## src/rtl/serial_adder_mux_pkg.sv

```systemverilog
// ============================================================================
// Module      : serial_adder_mux_pkg
// Description : Shared state encoding for the bit-serial adder/subtractor.
// Revision    : 1.0 - initial release
// ============================================================================
`default_nettype none

package serial_adder_mux_pkg;

  // 2'd3 is unused; the FSM folds it back to ST_IDLE.
  typedef enum logic [1:0] {
    ST_IDLE = 2'd0,
    ST_RUN  = 2'd1,
    ST_DONE = 2'd2
  } state_e;

endpackage : serial_adder_mux_pkg

`default_nettype wire

```

## src/rtl/serial_adder_mux_fa.sv

```systemverilog
// ============================================================================
// Module      : serial_adder_mux_fa
// Description : 1-bit full adder built from 2:1 multiplexers.
// Revision    : 1.0 - initial release
// ============================================================================
`default_nettype none

module serial_adder_mux_fa (
  input  logic a,
  input  logic b,
  input  logic ci,
  output logic s,
  output logic co
);

  logic p;

  // Propagate selects both muxes: sum inverts ci, carry passes ci or generates a.
  assign p  = a ^ b;
  assign s  = p ? ~ci : ci;
  assign co = p ? ci  : a;

endmodule : serial_adder_mux_fa

`default_nettype wire

```

## src/rtl/serial_adder_mux.sv

```systemverilog
// ============================================================================
// Module      : serial_adder_mux
// Description : LSB-first bit-serial adder/subtractor using one full-adder cell.
// Revision    : 1.0 - initial release
// ============================================================================
`default_nettype none

module serial_adder_mux
  import serial_adder_mux_pkg::*;
#(
  parameter  int WIDTH = 8,
  localparam int CNT_W = $clog2(WIDTH)
) (
  input  logic             clk,
  input  logic             rst_n,
  input  logic             start,
  input  logic             sub,
  input  logic [WIDTH-1:0] a,
  input  logic [WIDTH-1:0] b,
  input  logic             cin,
  output logic             ready,
  output logic             done,
  output logic [WIDTH-1:0] sum,
  output logic             cout,
  output logic             overflow
);

  state_e           state_q, state_d;
  logic [WIDTH-1:0] a_q, a_d;
  logic [WIDTH-1:0] b_q, b_d;
  logic [WIDTH-1:0] s_q, s_d;
  logic [CNT_W-1:0] cnt_q, cnt_d;
  logic             carry_q, carry_d;
  logic [WIDTH-1:0] sum_q, sum_d;
  logic             cout_q, cout_d;
  logic             ovf_q, ovf_d;

  logic fa_s;
  logic fa_co;
  logic accept;
  logic last_bit;

  serial_adder_mux_fa u_fa (
    .a  (a_q[0]),
    .b  (b_q[0]),
    .ci (carry_q),
    .s  (fa_s),
    .co (fa_co)
  );

  assign accept   = start && ((state_q == ST_IDLE) || (state_q == ST_DONE));
  assign last_bit = (cnt_q == CNT_W'(WIDTH - 1));

  always_comb begin
    state_d = state_q;
    a_d     = a_q;
    b_d     = b_q;
    s_d     = s_q;
    cnt_d   = cnt_q;
    carry_d = carry_q;
    sum_d   = sum_q;
    cout_d  = cout_q;
    ovf_d   = ovf_q;

    case (state_q)
      ST_IDLE, ST_DONE: begin
        if (accept) begin
          // Subtraction is a + ~b + 1: invert b once here and seed the carry.
          a_d     = a;
          b_d     = sub ? ~b : b;
          carry_d = sub ? 1'b1 : cin;
          cnt_d   = '0;
          state_d = ST_RUN;
        end else begin
          state_d = ST_IDLE;
        end
      end
      ST_RUN: begin
        s_d     = {fa_s, s_q[WIDTH-1:1]};
        a_d     = a_q >> 1;
        b_d     = b_q >> 1;
        carry_d = fa_co;
        cnt_d   = cnt_q + 1'b1;
        if (last_bit) begin
          // carry_q is the carry into the MSB on this edge.
          sum_d   = {fa_s, s_q[WIDTH-1:1]};
          cout_d  = fa_co;
          ovf_d   = carry_q ^ fa_co;
          state_d = ST_DONE;
        end
      end
      default: state_d = ST_IDLE;
    endcase
  end

  always_ff @(posedge clk or negedge rst_n) begin
    if (!rst_n) begin
      state_q <= ST_IDLE;
      a_q     <= '0;
      b_q     <= '0;
      s_q     <= '0;
      cnt_q   <= '0;
      carry_q <= 1'b0;
      sum_q   <= '0;
      cout_q  <= 1'b0;
      ovf_q   <= 1'b0;
    end else begin
      state_q <= state_d;
      a_q     <= a_d;
      b_q     <= b_d;
      s_q     <= s_d;
      cnt_q   <= cnt_d;
      carry_q <= carry_d;
      sum_q   <= sum_d;
      cout_q  <= cout_d;
      ovf_q   <= ovf_d;
    end
  end

  assign ready    = (state_q == ST_IDLE) || (state_q == ST_DONE);
  assign done     = (state_q == ST_DONE);
  assign sum      = sum_q;
  assign cout     = cout_q;
  assign overflow = ovf_q;

endmodule : serial_adder_mux

`default_nettype wire

```

## config.mk

```make
export PLATFORM = ihp-sg13g2
export DESIGN_NAME = serial_adder_mux
export DESIGN_NICKNAME = d
export VERILOG_FILES = /design/src/rtl/serial_adder_mux_pkg.sv /design/src/rtl/serial_adder_mux_fa.sv /design/src/rtl/serial_adder_mux.sv
export SDC_FILE = /design/constraint.sdc
export NUM_CORES = 1
export LEC_CHECK = 0
export BUFFER_PORTS_ARGS = -buffer_cell sg13g2_buf_2
export CAP_MARGIN = 20
export CORE_MARGIN = 30
export CORE_UTILIZATION = 45
export DETAILED_ROUTE_END_ITERATION = 8
export PLACE_DENSITY_LB_ADDON = 0.12
export SKIP_CTS_REPAIR_TIMING = 1
export SYNTH_ARGS = -nofsm -noshare
export SYNTH_HDL_FRONTEND = slang
export SYNTH_SLANG_ARGS = --single-unit
```

## constraint.sdc

```tcl
create_clock -name clk -period 2.3 [get_ports clk]
set_input_delay 0.115 -clock clk [delete_from_list [all_inputs] [get_ports clk]]
set_output_delay 0.115 -clock clk [all_outputs]
set_load 0.005 [all_outputs]
```

# [Word level (Yosys, flattened, before mapping)]
# Index checks and enable logic that the tools add are counted.
[totals] inputBits=21 word_cells=41 regBits=40 out_inout_bits=12
[classes] bitwise=4 n_eq_ne=5 add_sub_neg=1 n_mux=15 reduce_logical=7
[ops] operator="$pmux W8 S2" n=2
[ops] operator="$mux W8" n=3
[ops] operator="$not A8 Y8" n=1
[ops] operator="$pmux W3 S2" n=1
[ops] operator="$mux W1" n=5
[ops] operator="$ne A2 B2 Y1 const B" n=2
[ops] operator="$pmux W2 S2" n=1
[ops] operator="$reduce_and A2 Y1" n=2
[ops] operator="$add A3 B1 Y3 const B" n=1
[ops] operator="$eq A3 B3 Y1 const B" n=1
[ops] operator="$mux W3" n=1
[ops] operator="$eq A2 B1 Y1 const B" n=1
[ops] operator="$eq A2 B2 Y1 const B" n=1
[ops] operator="$logic_not A2 Y1" n=1
[ops] operator="$mux W2" n=1
[ops] operator="$pmux W1 S2" n=1
[ops] operator="$reduce_bool A2 Y1" n=1
[ops] operator="$reduce_or A2 Y1" n=1
[ops] operator="$xor A1 B1 Y1" n=2
[ops] operator="$logic_and A1 B1 Y1" n=1
[ops] operator="$logic_or A1 B1 Y1" n=1
[ops] operator="$not A1 Y1" n=1

# [Logic depth before layout (Yosys ltp)]
# Gate-level depths: netlist of run 1.
[logic_depth] ltp_word=5 depth_mapped=5 ltp_nobuf=4

# [By module]
# From an unflattened synthesis of run 1, not the netlist that was laid out.
[unflattened] hier_cells=149 area_unflattened_um2=3103.9
[modules_own_cells] mod="serial_adder_mux" area_each_um2=3051.3 n_inst=1 cells_each=144
[modules_own_cells] mod="serial_adder_mux_fa" area_each_um2=52.6 n_inst=1 cells_each=5

# [Worst setup path before layout of run 1]
# OpenSTA, ideal clock, no wires.
[synth_path] kind="register to register" start="reg state_q[0]" end="reg sum_q[7] (netlist: sum[7])" path_slack_ns=1.431 path_stages_with_launch=6 setup_time_ns=0.122 t_required_ns=2.178 t_arrival_ns=0.747 period_less_slack_ns=0.869 n_path_buf=1 cell_sequence="dfrbpq_1 -> nor2b_2 -> buf_8 -> nand2_2 -> inv_4 -> mux2_1"
[synth_via] elab_chain_cells=2
[synth_lines] element="start: declaration" line="serial_adder_mux.sv:28" rtl="state_e state_q, state_d;"
[synth_lines] element="start signal: assignment" line="serial_adder_mux.sv:108" rtl="state_q <= state_d;"
[synth_lines] element="$eq A2 B1 Y1" line="serial_adder_mux.sv:65" rtl="case (state_q)"
[synth_lines] element="$reduce_and A2 Y1 (no line)"
[synth_lines] element="end signal: assignment" line="serial_adder_mux.sv:114" rtl="sum_q <= sum_d;"
[synth_lines] element="end: declaration" line="serial_adder_mux.sv:34" rtl="logic [WIDTH-1:0] sum_q, sum_d;"
# Every way passes these cells.
# A chain may end at the register's enable or synchronous reset.

# [Final worst setup path of run 1]
[layout_path] start="reg state_q[1]" end="reg a_q[2]"
[layout_via] elab_chain_cells=5 word_cells_on_any_way=10 classes_between="3 x eq/ne; 1 x mux; 6 x reduce/logical"
[layout_lines] element="$eq A2 B2 Y1 or $logic_not A2 Y1 (tied branches)" line="serial_adder_mux.sv:51, serial_adder_mux.sv:65"
[layout_lines] element="$logic_or A1 B1 Y1" line="serial_adder_mux.sv:51" rtl="assign accept = start && ((state_q == ST_IDLE) || (state_q == ST_DONE));"
[layout_lines] element="$logic_and A1 B1 Y1" line="serial_adder_mux.sv:51"
[layout_lines] element="$ne A2 B2 Y1 (no line)"
[layout_lines] element="$reduce_and A2 Y1 (no line)"
[layout_lines] element="end signal: assignment" line="serial_adder_mux.sv:99" rtl="a_q <= '0;"
[layout_lines] element="end signal: assignment" line="serial_adder_mux.sv:109" rtl="a_q <= a_d;"
[layout_lines] element="end: declaration" line="serial_adder_mux.sv:29" rtl="logic [WIDTH-1:0] a_q, a_d;"
# Parallel ways exist; a longest one is shown, timed or not.

==> summary.txt, run 1 <==
Number of fill cells -> 399
H-tree depth -> 3
Critical path endpoint category -> flip-flop
Commonest non-fill, non-tap cells in the layout -> 39 x dfrbpq_1, 32 x buf_2, 22 x o21ai_1
Worst min path class -> in -> reg
Max-cap violations -> 0
Drc violations -> 0
Hold slack -> 0.0559 ns
Reg clk slew, reported paths -> 0.04 ns
Gpl congestion -> 0.510
LEAKAGE -> 227 nW
Vias in the first global route -> 1,332
Rows -> 22
Die width -> 144 um
Sequential share of the synthesized area -> 60.5%
Fin. Hold Viols -> 0
Overall Global Routing Usage -> 3.77%
Routed Antenna Nets -> 0
CTS sink cnt -> 39
Synth top area share -> 60.5%
Io pins -> 33
GR Overflow Total -> 0
Critical path required time -> 2.39 ns
Placed wire-length estimate -> 4140 um
Mean Syn Cell Area -> 20.7 sq um
Initial antenna violation count -> 0
Clk_skew -> 0.00537 ns
Antenna fix cells -> 0
Area leader, netlist -> dfrbpq_1
Clk buf depth -> 2
Run status -> finished, final reports clean
Post-Synthesis Cells -> 153
Crit path cell chain -> nand2b_1, buf_1, nand2_2, buf_1, o21ai_1
Ratio of final minimum period to clock period -> 49.0%
Root Buffer -> buf_4
CP Class -> reg -> reg
Most common cell after layout, fill and taps aside -> dfrbpq_1
Maximum vdd ir drop -> 4.96 mV
Most common cell on crit path -> buf_1
Sum Neg Setup Slack -> 0 ns
First-pass GRT wire length -> 8240 um
Finished Core Util -> 51.9%
Die ar. -> 0.0207 sq mm
Fin area -> 0.00360 sq mm
Routed length per instance -> 26.5 um
Number of DRC markers in iteration 0 -> 86
Synthesized cell area -> 0.00316 sq mm
Setup violators final -> 0
Worst Path Max Fanout -> 8
Core footprint -> 0.00695 sq mm
Crit path max-delay cell type -> dfrbpq_1
Worst slew pin tran -> 0.221 ns
RSZ-0062 raised after global routing -> false
CTS Buf Count -> 9
Clk Latency, worst-skew pair -> 0.22 ns
Final slew viol count -> 0
Yosys warns -> 1
Tap Count -> 0
Min Tclk post-route -> 1.13 ns
Area Growth Syn to Fin -> 14.0%
Final WL -> 5350 um
Count of input and output buffers -> 32
Buf/Inv on CP -> 2
CTS tree -> built
Fmax -> 887 MHz
Largest net degree at the start of global routing -> 9
Crit path max-delay family -> buffers and inverters
Max_slew headroom -> 91.2%
Synth area leaders -> dfrbpq_1 60%, mux2_1 9.8%, o21ai_1 6.3%
Die H -> 144 um
Netlist cell types -> 24
Placed instance area -> 0.00347 sq mm
Final layout net count -> 224
Share of cells above drive strength 1 -> 22.3%
Yosys reg bits -> 39
Starting Density -> 45.5%
Startpoint type of the worst setup path -> flip-flop
CP max stage delay -> 0.20 ns
Syn_nets -> 174
Crit path DAT -> 1.22 ns
Routed vias/inst -> 6.04
DR pass1 iterations -> 4
Via Count -> 1,221
Pins over their fanout limit -> 0
PwrDens -> 646 mW/mm^2
## cells by family after synthesis
kind of cell | Yosys count | synth area share, %
mux | 17 | 9.76
flops | 39 | 60.5
simple gates | 22 | 6.89
buf+inv | 26 | 6.20
xor+xnor | 10 | 4.59
compound gates | 39 | 12.1
## worst register-to-register path, stage delays in order, from the launching register on
cell and delay (ns):
dfrbpq_1 0.20, nand2b_1 0.12, buf_1 0.20, nand2_2 0.17, buf_1 0.18, o21ai_1 0.12
## final timing paths
path / from / endpoint / slack [ns] / cells past startpoint
setup / recovery: state_q[1] / a_q[2] / 1.17 / 5
hold / removal: a[7] / a_q[7] / 0.06 / 3
setup reg to reg: state_q[1] / a_q[2] / 1.17 / 5
hold reg to reg: b_q[7] / b_q[7] / 0.30 / 2
max in group asynchronous: rst_n / carry_q / 1.53 / 4
min in group asynchronous: rst_n / b_q[6] / 0.09 / 1
## cells in the mapped netlist, drive strengths merged
master and instances:
a21o 1, a21oi 2, a22oi 14, and3 1, buf 8, dfrbpq 39
inv 18, mux2 17, nand2 4, nand2b 3, nand3 6, nand3b 1
nor2 1, nor2b 3, nor4 1, o21ai 22, or3 2, xnor2 3
xor2 7
## cell type report
| type | instances | area (sq um) | area share, % |
|---|---|---|---|
| clock inverter | 1 | 5.44 | 0.151 |
| inverter | 18 | 103 | 2.87 |
| timing repair buffer | 47 | 399 | 11.1 |
| multi-input combinational | 88 | 1050 | 29.3 |
| clock buffer | 9 | 131 | 3.63 |
| sequential | 39 | 1910 | 53.0 |
## registers in the layout (all words and copies together), names as in the netlist
| signal | count |
|---|---|
| a_q | 8 |
| b_q | 8 |
| carry_q | 1 |
| cnt_q | 3 |
| cout | 1 |
| overflow | 1 |
| s_q | 7 |
| state_q | 2 |
| sum | 8 |
## per-stage QoR
step | cells | power [W] | setup slack, ns
after floorplan | 153 | 0.00189 | 1.43
after global placement | 192 | 0.00204 | 1.21
after detailed placement | 192 | 0.00206 | 1.18
after CTS | 202 | 0.00236 | 1.16
after global routing | 202 | 0.00245 | 1.05
final | 202 | 0.00233 | 1.17
## metal layers
metal   GRT usage (%)  wire, um
Metal2           8.34      2630
Metal3           6.86      2700
Metal4              0        23
Metal5              0         0
## where the power goes
group	internal (W)	switching, W
logic	0.000301	0.000263
clock network	0.000145	0.000149
registers	0.00134	0.000126
No activity file was read; power rests on OpenSTA's default activity.
==> inputs of run 2 (changes only) <==
- clock period: 2.3 -> 1.1 ns (I/O delays scaled with it)
==> run 2 against run 1 <==
  * Final area is 1.4% higher
  * Sequential power grew 110%
  * Flip-flop and latch count is the same
  * Core utilization increased by 0.73 points
  * Global-route usage grew 0.14 points
  * Fmax up 15%
  * Count of clock-buffer cells in the layout did not move
  * Non-clock buffer count is 4 higher
  * Register-to-register slack lost 1.1 ns
  * Wire length up 2.8%
  * Critical path depth shrank 1
  * Critical path type unchanged
  * Highest routed layer is now Metal5
==> summary.txt, run 2 (synthesis gave the netlist of run 1 again) <==
Run status -> finished, final reports clean
Worst reg2reg path startpoint -> state_q[0]
Fin area -> 0.00365 sq mm (+1.4%)
Clk buf depth -> 2 (unchanged)
Core footprint -> 0.00695 sq mm (unchanged)
Worst Path Max Fanout -> 8 (unchanged)
Maximum vdd ir drop -> 21.3 mV (+330%)
Final layout net count -> 228 (+1.8%)
Number of DRC markers in iteration 0 -> 39 (-55%)
Drc violations -> 0 (unchanged)
Routed Antenna Nets -> 0 (unchanged)
Routed length per instance -> 26.7 um (+0.84%)
Initial antenna violation count -> 0 (unchanged)
RSZ-0062 raised after global routing -> false
Die width -> 144 um (unchanged)
CP Class -> reg -> reg
Root Buffer -> buf_4
Stages on worst setup path -> 4 (-1)
Startpoint type of the worst setup path -> flip-flop
First-pass GRT wire length -> 8550 um (+3.7%)
Crit path max-delay family -> simple AND/OR/NAND/NOR gates
Min Tclk post-route -> 0.977 ns (-0.150 ns)
Placed instance area -> 0.00350 sq mm (+0.89%)
R2R cell count -> 4 (-1)
Finished Core Util -> 52.6% (+0.73 points)
GR Overflow Total -> 0 (unchanged)
Placed wire-length estimate -> 4360 um (+5.3%)
Critical path required time -> 1.20 ns (-1.19 ns)
Global route hottest layer -> Metal2
Sum Neg Setup Slack -> 0 ns (unchanged)
Worst-case register-to-register setup slack -> 0.12 ns (-1.05 ns)
Tap Count -> 0 (unchanged)
Rows -> 22 (unchanged)
CTS tree -> built
Critical path endpoint category -> flip-flop
Metal3 usage -> 6.95% (+0.087 points)
Final slew viol count -> 0 (unchanged)
CTS sink cnt -> 39 (unchanged)
LEAKAGE -> 224 nW (-1.4%)
Final WL -> 5510 um (+2.8%)
Vias in the first global route -> 1,329 (-0.23%)
CTS Buf Count -> 9 (unchanged)
Starting Density -> 45.5% (unchanged)
Area Growth Syn to Fin -> 15.6%
Most common cell after layout, fill and taps aside -> dfrbpq_1
Die ar. -> 0.0207 sq mm (unchanged)
Max_slew headroom -> 91.1% (about the same)
Antenna fix cells -> 0 (unchanged)
Buf/Inv on CP -> 1 (-1)
Clk_skew -> 0.00344 ns (-0.00193 ns)
Routed vias/inst -> 6.01 (-0.50%)
Clk Latency, worst-skew pair -> 0.22 ns (about the same)
PwrDens -> 1350 mW/mm^2 (+110%)
Pre-CTS WS -> 0.138 ns (-1.04 ns)
H-tree depth -> 3 (unchanged)
Commonest non-fill, non-tap cells in the layout -> 39 x dfrbpq_1, 33 x buf_2, 22 x o21ai_1
Ratio of final minimum period to clock period -> 88.8% (+40 points)
Fmax -> 1020 MHz (+15%)
Count of input and output buffers -> 32 (unchanged)
Crit. Startpoint -> state_q[0]
Fin worst setup slack -> 0.123 ns (-1.05 ns)
Crit path cell chain -> nor2b_2, nand2_2, buf_1, mux2_1
Crit path to -> sum[1]
DR pass1 iterations -> 4 (unchanged)
Setup violators final -> 0 (unchanged)
Metal2 Use GR -> 8.88% (+0.54 points)
Via Count -> 1,239 (+1.5%)
CP max stage delay -> 0.25 ns (+0.05 ns)
Reg2Reg Capture Point -> sum[1]
Die H -> 144 um (unchanged)
Gpl congestion -> 0.511 (+0.35%)
Overall Global Routing Usage -> 3.91% (+0.14 points)
Fin. Hold Viols -> 0 (unchanged)
Share of cells above drive strength 1 -> 23.3% (+1.0 points)
Pins over their fanout limit -> 0 (unchanged)
Reg clk slew, reported paths -> 0.04 ns (about the same)
Max-cap violations -> 0 (unchanged)
GRT Metal4 Usage -> 0% (unchanged)
Crit path DAT -> 1.08 ns (-0.14 ns)
Overall Power -> 0.00493 W (+110%)
Io pins -> 33 (unchanged)
Worst min path class -> in -> reg
Worst slew pin tran -> 0.223 ns (+0.00171 ns)
Crit path max-delay cell type -> dfrbpq_1
Largest net degree at the start of global routing -> 9 (unchanged)
Number of fill cells -> 397 (-0.50%)
## run 2: worst min path at each step
stage / startpoint / end / slack [ns] / depth (start not counted)
floorplan: rst_n / a_q[0] / 0.15 / 0
global placement: a[7] / a_q[7] / 0.22 / 3
detailed placement: a[7] / a_q[7] / 0.23 / 3
CTS: a[7] / a_q[7] / -0.006 / 3
global route: a[2] / a_q[2] / 0.02 / 3
finish: a[4] / a_q[4] / 0.03 / 3
## run 2: through the flow
stage                     hold slack [ns]  std cells
after floorplan                     0.151        153
after global placement              0.222        195
after detailed placement            0.229        195
after CTS                        -0.00641        205
after global routing               0.0211        206
final                              0.0325        206
## run 2: area by class of cell
class,instances,area (sq um),share of cell area [%]
flip-flops and latches,39,1910,52.3
multi-input cells,88,1060,28.9
repair buffers,51,446,12.2
clock buffers,9,131,3.57
inverters,18,103,2.83
clock inverters,1,5.44,0.149
## run 2: worst min-delay path, cell delays in order
cell and delay [ns]:
buf_2 0.05, a22oi_1 0.05, o21ai_1 0.04
## run 2: power breakdown
group,internal [W],switching [W]
clock,0.000302,0.000302
combinational,0.000658,0.000577
sequential,0.00281,0.000278
total,0.00377,0.00116
## run 2: layer usage
metal / vias to the layer above / wire length [um]
Metal2: 545 / 2690
Metal5: - / 3
Metal1: 668 / -
Metal4: 2 / 85
Metal3: 24 / 2730
==> inputs of run 3 (changes only) <==
- CORE_MARGIN: 30 -> not set
- MAX_ROUTING_LAYER: not set -> Metal4
==> run 3 against run 2 <==
  * Largest cell class unchanged
  * Sequential power about the same
  * Combinational power barely moved
  * Worst hold slack worse by 0.0018 ns
==> summary.txt, run 3 (synthesis gave the netlist of run 1 again) <==
Fmax -> 1040 MHz (+1.5%)
LEAKAGE -> 204 nW (-8.9%)
Share of cells above drive strength 1 -> 22.8% (-0.49 points)
Final slew viol count -> 0 (unchanged)
Number of fill cells -> 377 (-5.0%)
Die H -> 119 um (-17%)
Die ar. -> 0.0141 sq mm (-32%)
Drc violations -> 0 (unchanged)
Io pins -> 33 (unchanged)
Antenna fix cells -> 0 (unchanged)
Setup violators final -> 0 (unchanged)
Clk_skew -> 0.00546 ns (+0.00202 ns)
Worst min path class -> in -> reg
Root Buffer -> buf_4
Number of DRC markers in iteration 0 -> 51 (+31%)
GR Overflow Total -> 0 (unchanged)
First-pass GRT wire length -> 8840 um (+3.4%)
Critical path endpoint category -> flip-flop
Tap Count -> 0 (unchanged)
Max-cap violations -> 0 (unchanged)
Maximum vdd ir drop -> 8.66 mV (-59%)
Placed wire-length estimate -> 4140 um (-5.0%)
Pins over their fanout limit -> 0 (unchanged)
CTS sink cnt -> 39 (unchanged)
Crit path cell chain -> nand2b_1, nand2_2, buf_1, o21ai_1
Starting Density -> 47.7% (+2.2 points)
Worst Path Max Fanout -> 8 (unchanged)
Gpl congestion -> 0.601 (+18%)
Ratio of final minimum period to clock period -> 87.6% (-1.3 points)
Vias in the first global route -> 1,350 (+1.6%)
Startpoint type of the worst setup path -> flip-flop
Die width -> 119 um (-17%)
Overall Global Routing Usage -> 8.08% (+4.2 points)
Count of input and output buffers -> 32 (unchanged)
Routed length per instance -> 26.7 um (-0.18%)
Metal3 wire length -> 2750 um (+1.1%)
Clk Latency, worst-skew pair -> 0.22 ns (about the same)
Initial antenna violation count -> 0 (unchanged)
Area Growth Syn to Fin -> 15.3%
Metal4 Wirelength -> 72 um (-15%)
Clk buf depth -> 2 (unchanged)
Crit path max-delay family -> simple AND/OR/NAND/NOR gates
H-tree depth -> 3 (unchanged)
Final layout net count -> 228 (unchanged)
RSZ-0062 raised after global routing -> false
Rows -> 21 (-4.5%)
Wl on Metal2 -> 2670 um (-0.82%)
Buf/Inv on CP -> 1 (unchanged)
Fin. Hold Viols -> 0 (unchanged)
Via Count -> 1,276 (+3.0%)
CTS tree -> built
CP Class -> reg -> reg
Sum Neg Setup Slack -> 0 ns (unchanged)
Crit path max-delay cell type -> dfrbpq_1
Routed vias/inst -> 6.19 (+3.0%)
Fin area -> 0.00365 sq mm (-0.25%)
Core footprint -> 0.00663 sq mm (-4.5%)
Largest net degree at the start of global routing -> 9 (unchanged)
DR pass1 iterations -> 4 (unchanged)
CTS Buf Count -> 9 (unchanged)
Most common cell after layout, fill and taps aside -> dfrbpq_1
Placed instance area -> 0.00349 sq mm (-0.16%)
Critical path required time -> 1.20 ns (about the same)
Reg clk slew, reported paths -> 0.04 ns (about the same)
PwrDens -> 1360 mW/mm^2 (+0.68%)
CP max stage delay -> 0.23 ns (-0.02 ns)
Final WL -> 5500 um (-0.18%)
Max_slew headroom -> 90.6% (-0.51 points)
Crit path DAT -> 1.06 ns (-0.02 ns)
Run status -> finished, final reports clean
Worst slew pin tran -> 0.236 ns (+0.0127 ns)
Routed Antenna Nets -> 0 (unchanged)
Min Tclk post-route -> 0.963 ns (-0.0142 ns)
Commonest non-fill, non-tap cells in the layout -> 39 x dfrbpq_1, 34 x buf_2, 22 x o21ai_1
## run 3: cell types whose count changed in the layout (fill, tap and decap cells not counted)
cell | previous run | this run
buf_2 | 33 | 34
nor2b_2 | 2 | 1
nor2b_1 | 1 | 2
buf_4 | 10 | 9
## run 3: metrics by stage
step	std cells	worst slack, ns	hold slack [ns]	power [W]	utilization (%)
after floorplan	153	0.231	0.151	0.00394	-
after global placement	195	0.199	0.222	0.00430	52.7
after detailed placement	195	0.134	0.223	0.00436	52.7
after CTS	205	0.135	-0.0167	0.00498	54.7
after global routing	206	0.0178	0.0142	0.00525	55.0
final	206	0.137	0.0307	0.00495	55.0
## run 3: per-layer routing
| metal | vias to the layer above | part of all wire [%] | global-route usage, % |
|---|---|---|---|
| Metal5 | - | 0 | - |
| Metal4 | 0 | 1.3 | 0 |
| Metal3 | 14 | 50 | 9.90 |
| Metal2 | 597 | 49 | 13.8 |
| Metal1 | 665 | - | - |
## run 3: cell type report
class	instances	area [sq um]	share of cell area, %
inverter	18	103	2.84
timing repair buffer	51	441	12.1
clock inverter	1	5.44	0.149
sequential	39	1910	52.4
multi-input combinational	88	1050	28.9
clock buffer	9	131	3.58
## run 3: path summary, 6_finish.rpt
kind / startpoint / endpoint / slack [ns] / depth (start not counted)
max in group asynchronous: rst_n / a_q[5] / 0.71 / 2
max: state_q[0] / b_q[2] / 0.14 / 4
max reg2reg: state_q[0] / b_q[2] / 0.14 / 4
min reg2reg: b_q[7] / b_q[7] / 0.30 / 2
min in group asynchronous: rst_n / b_q[0] / 0.08 / 1
min: a[6] / a_q[6] / 0.03 / 3
## run 3: where the power goes
group / switching [W] / internal [W]
sequential: 0.000279 / 0.00281
clock: 0.000313 / 0.000302
combinational: 0.000594 / 0.000650
total: 0.00119 / 0.00376
## run 3: tightest hold or removal path: cells and delay by family
| kind | cells | cell delay, ns |
|---|---|---|
| compound gates | 2 | 0.09 |
| buf+inv | 1 | 0.05 |
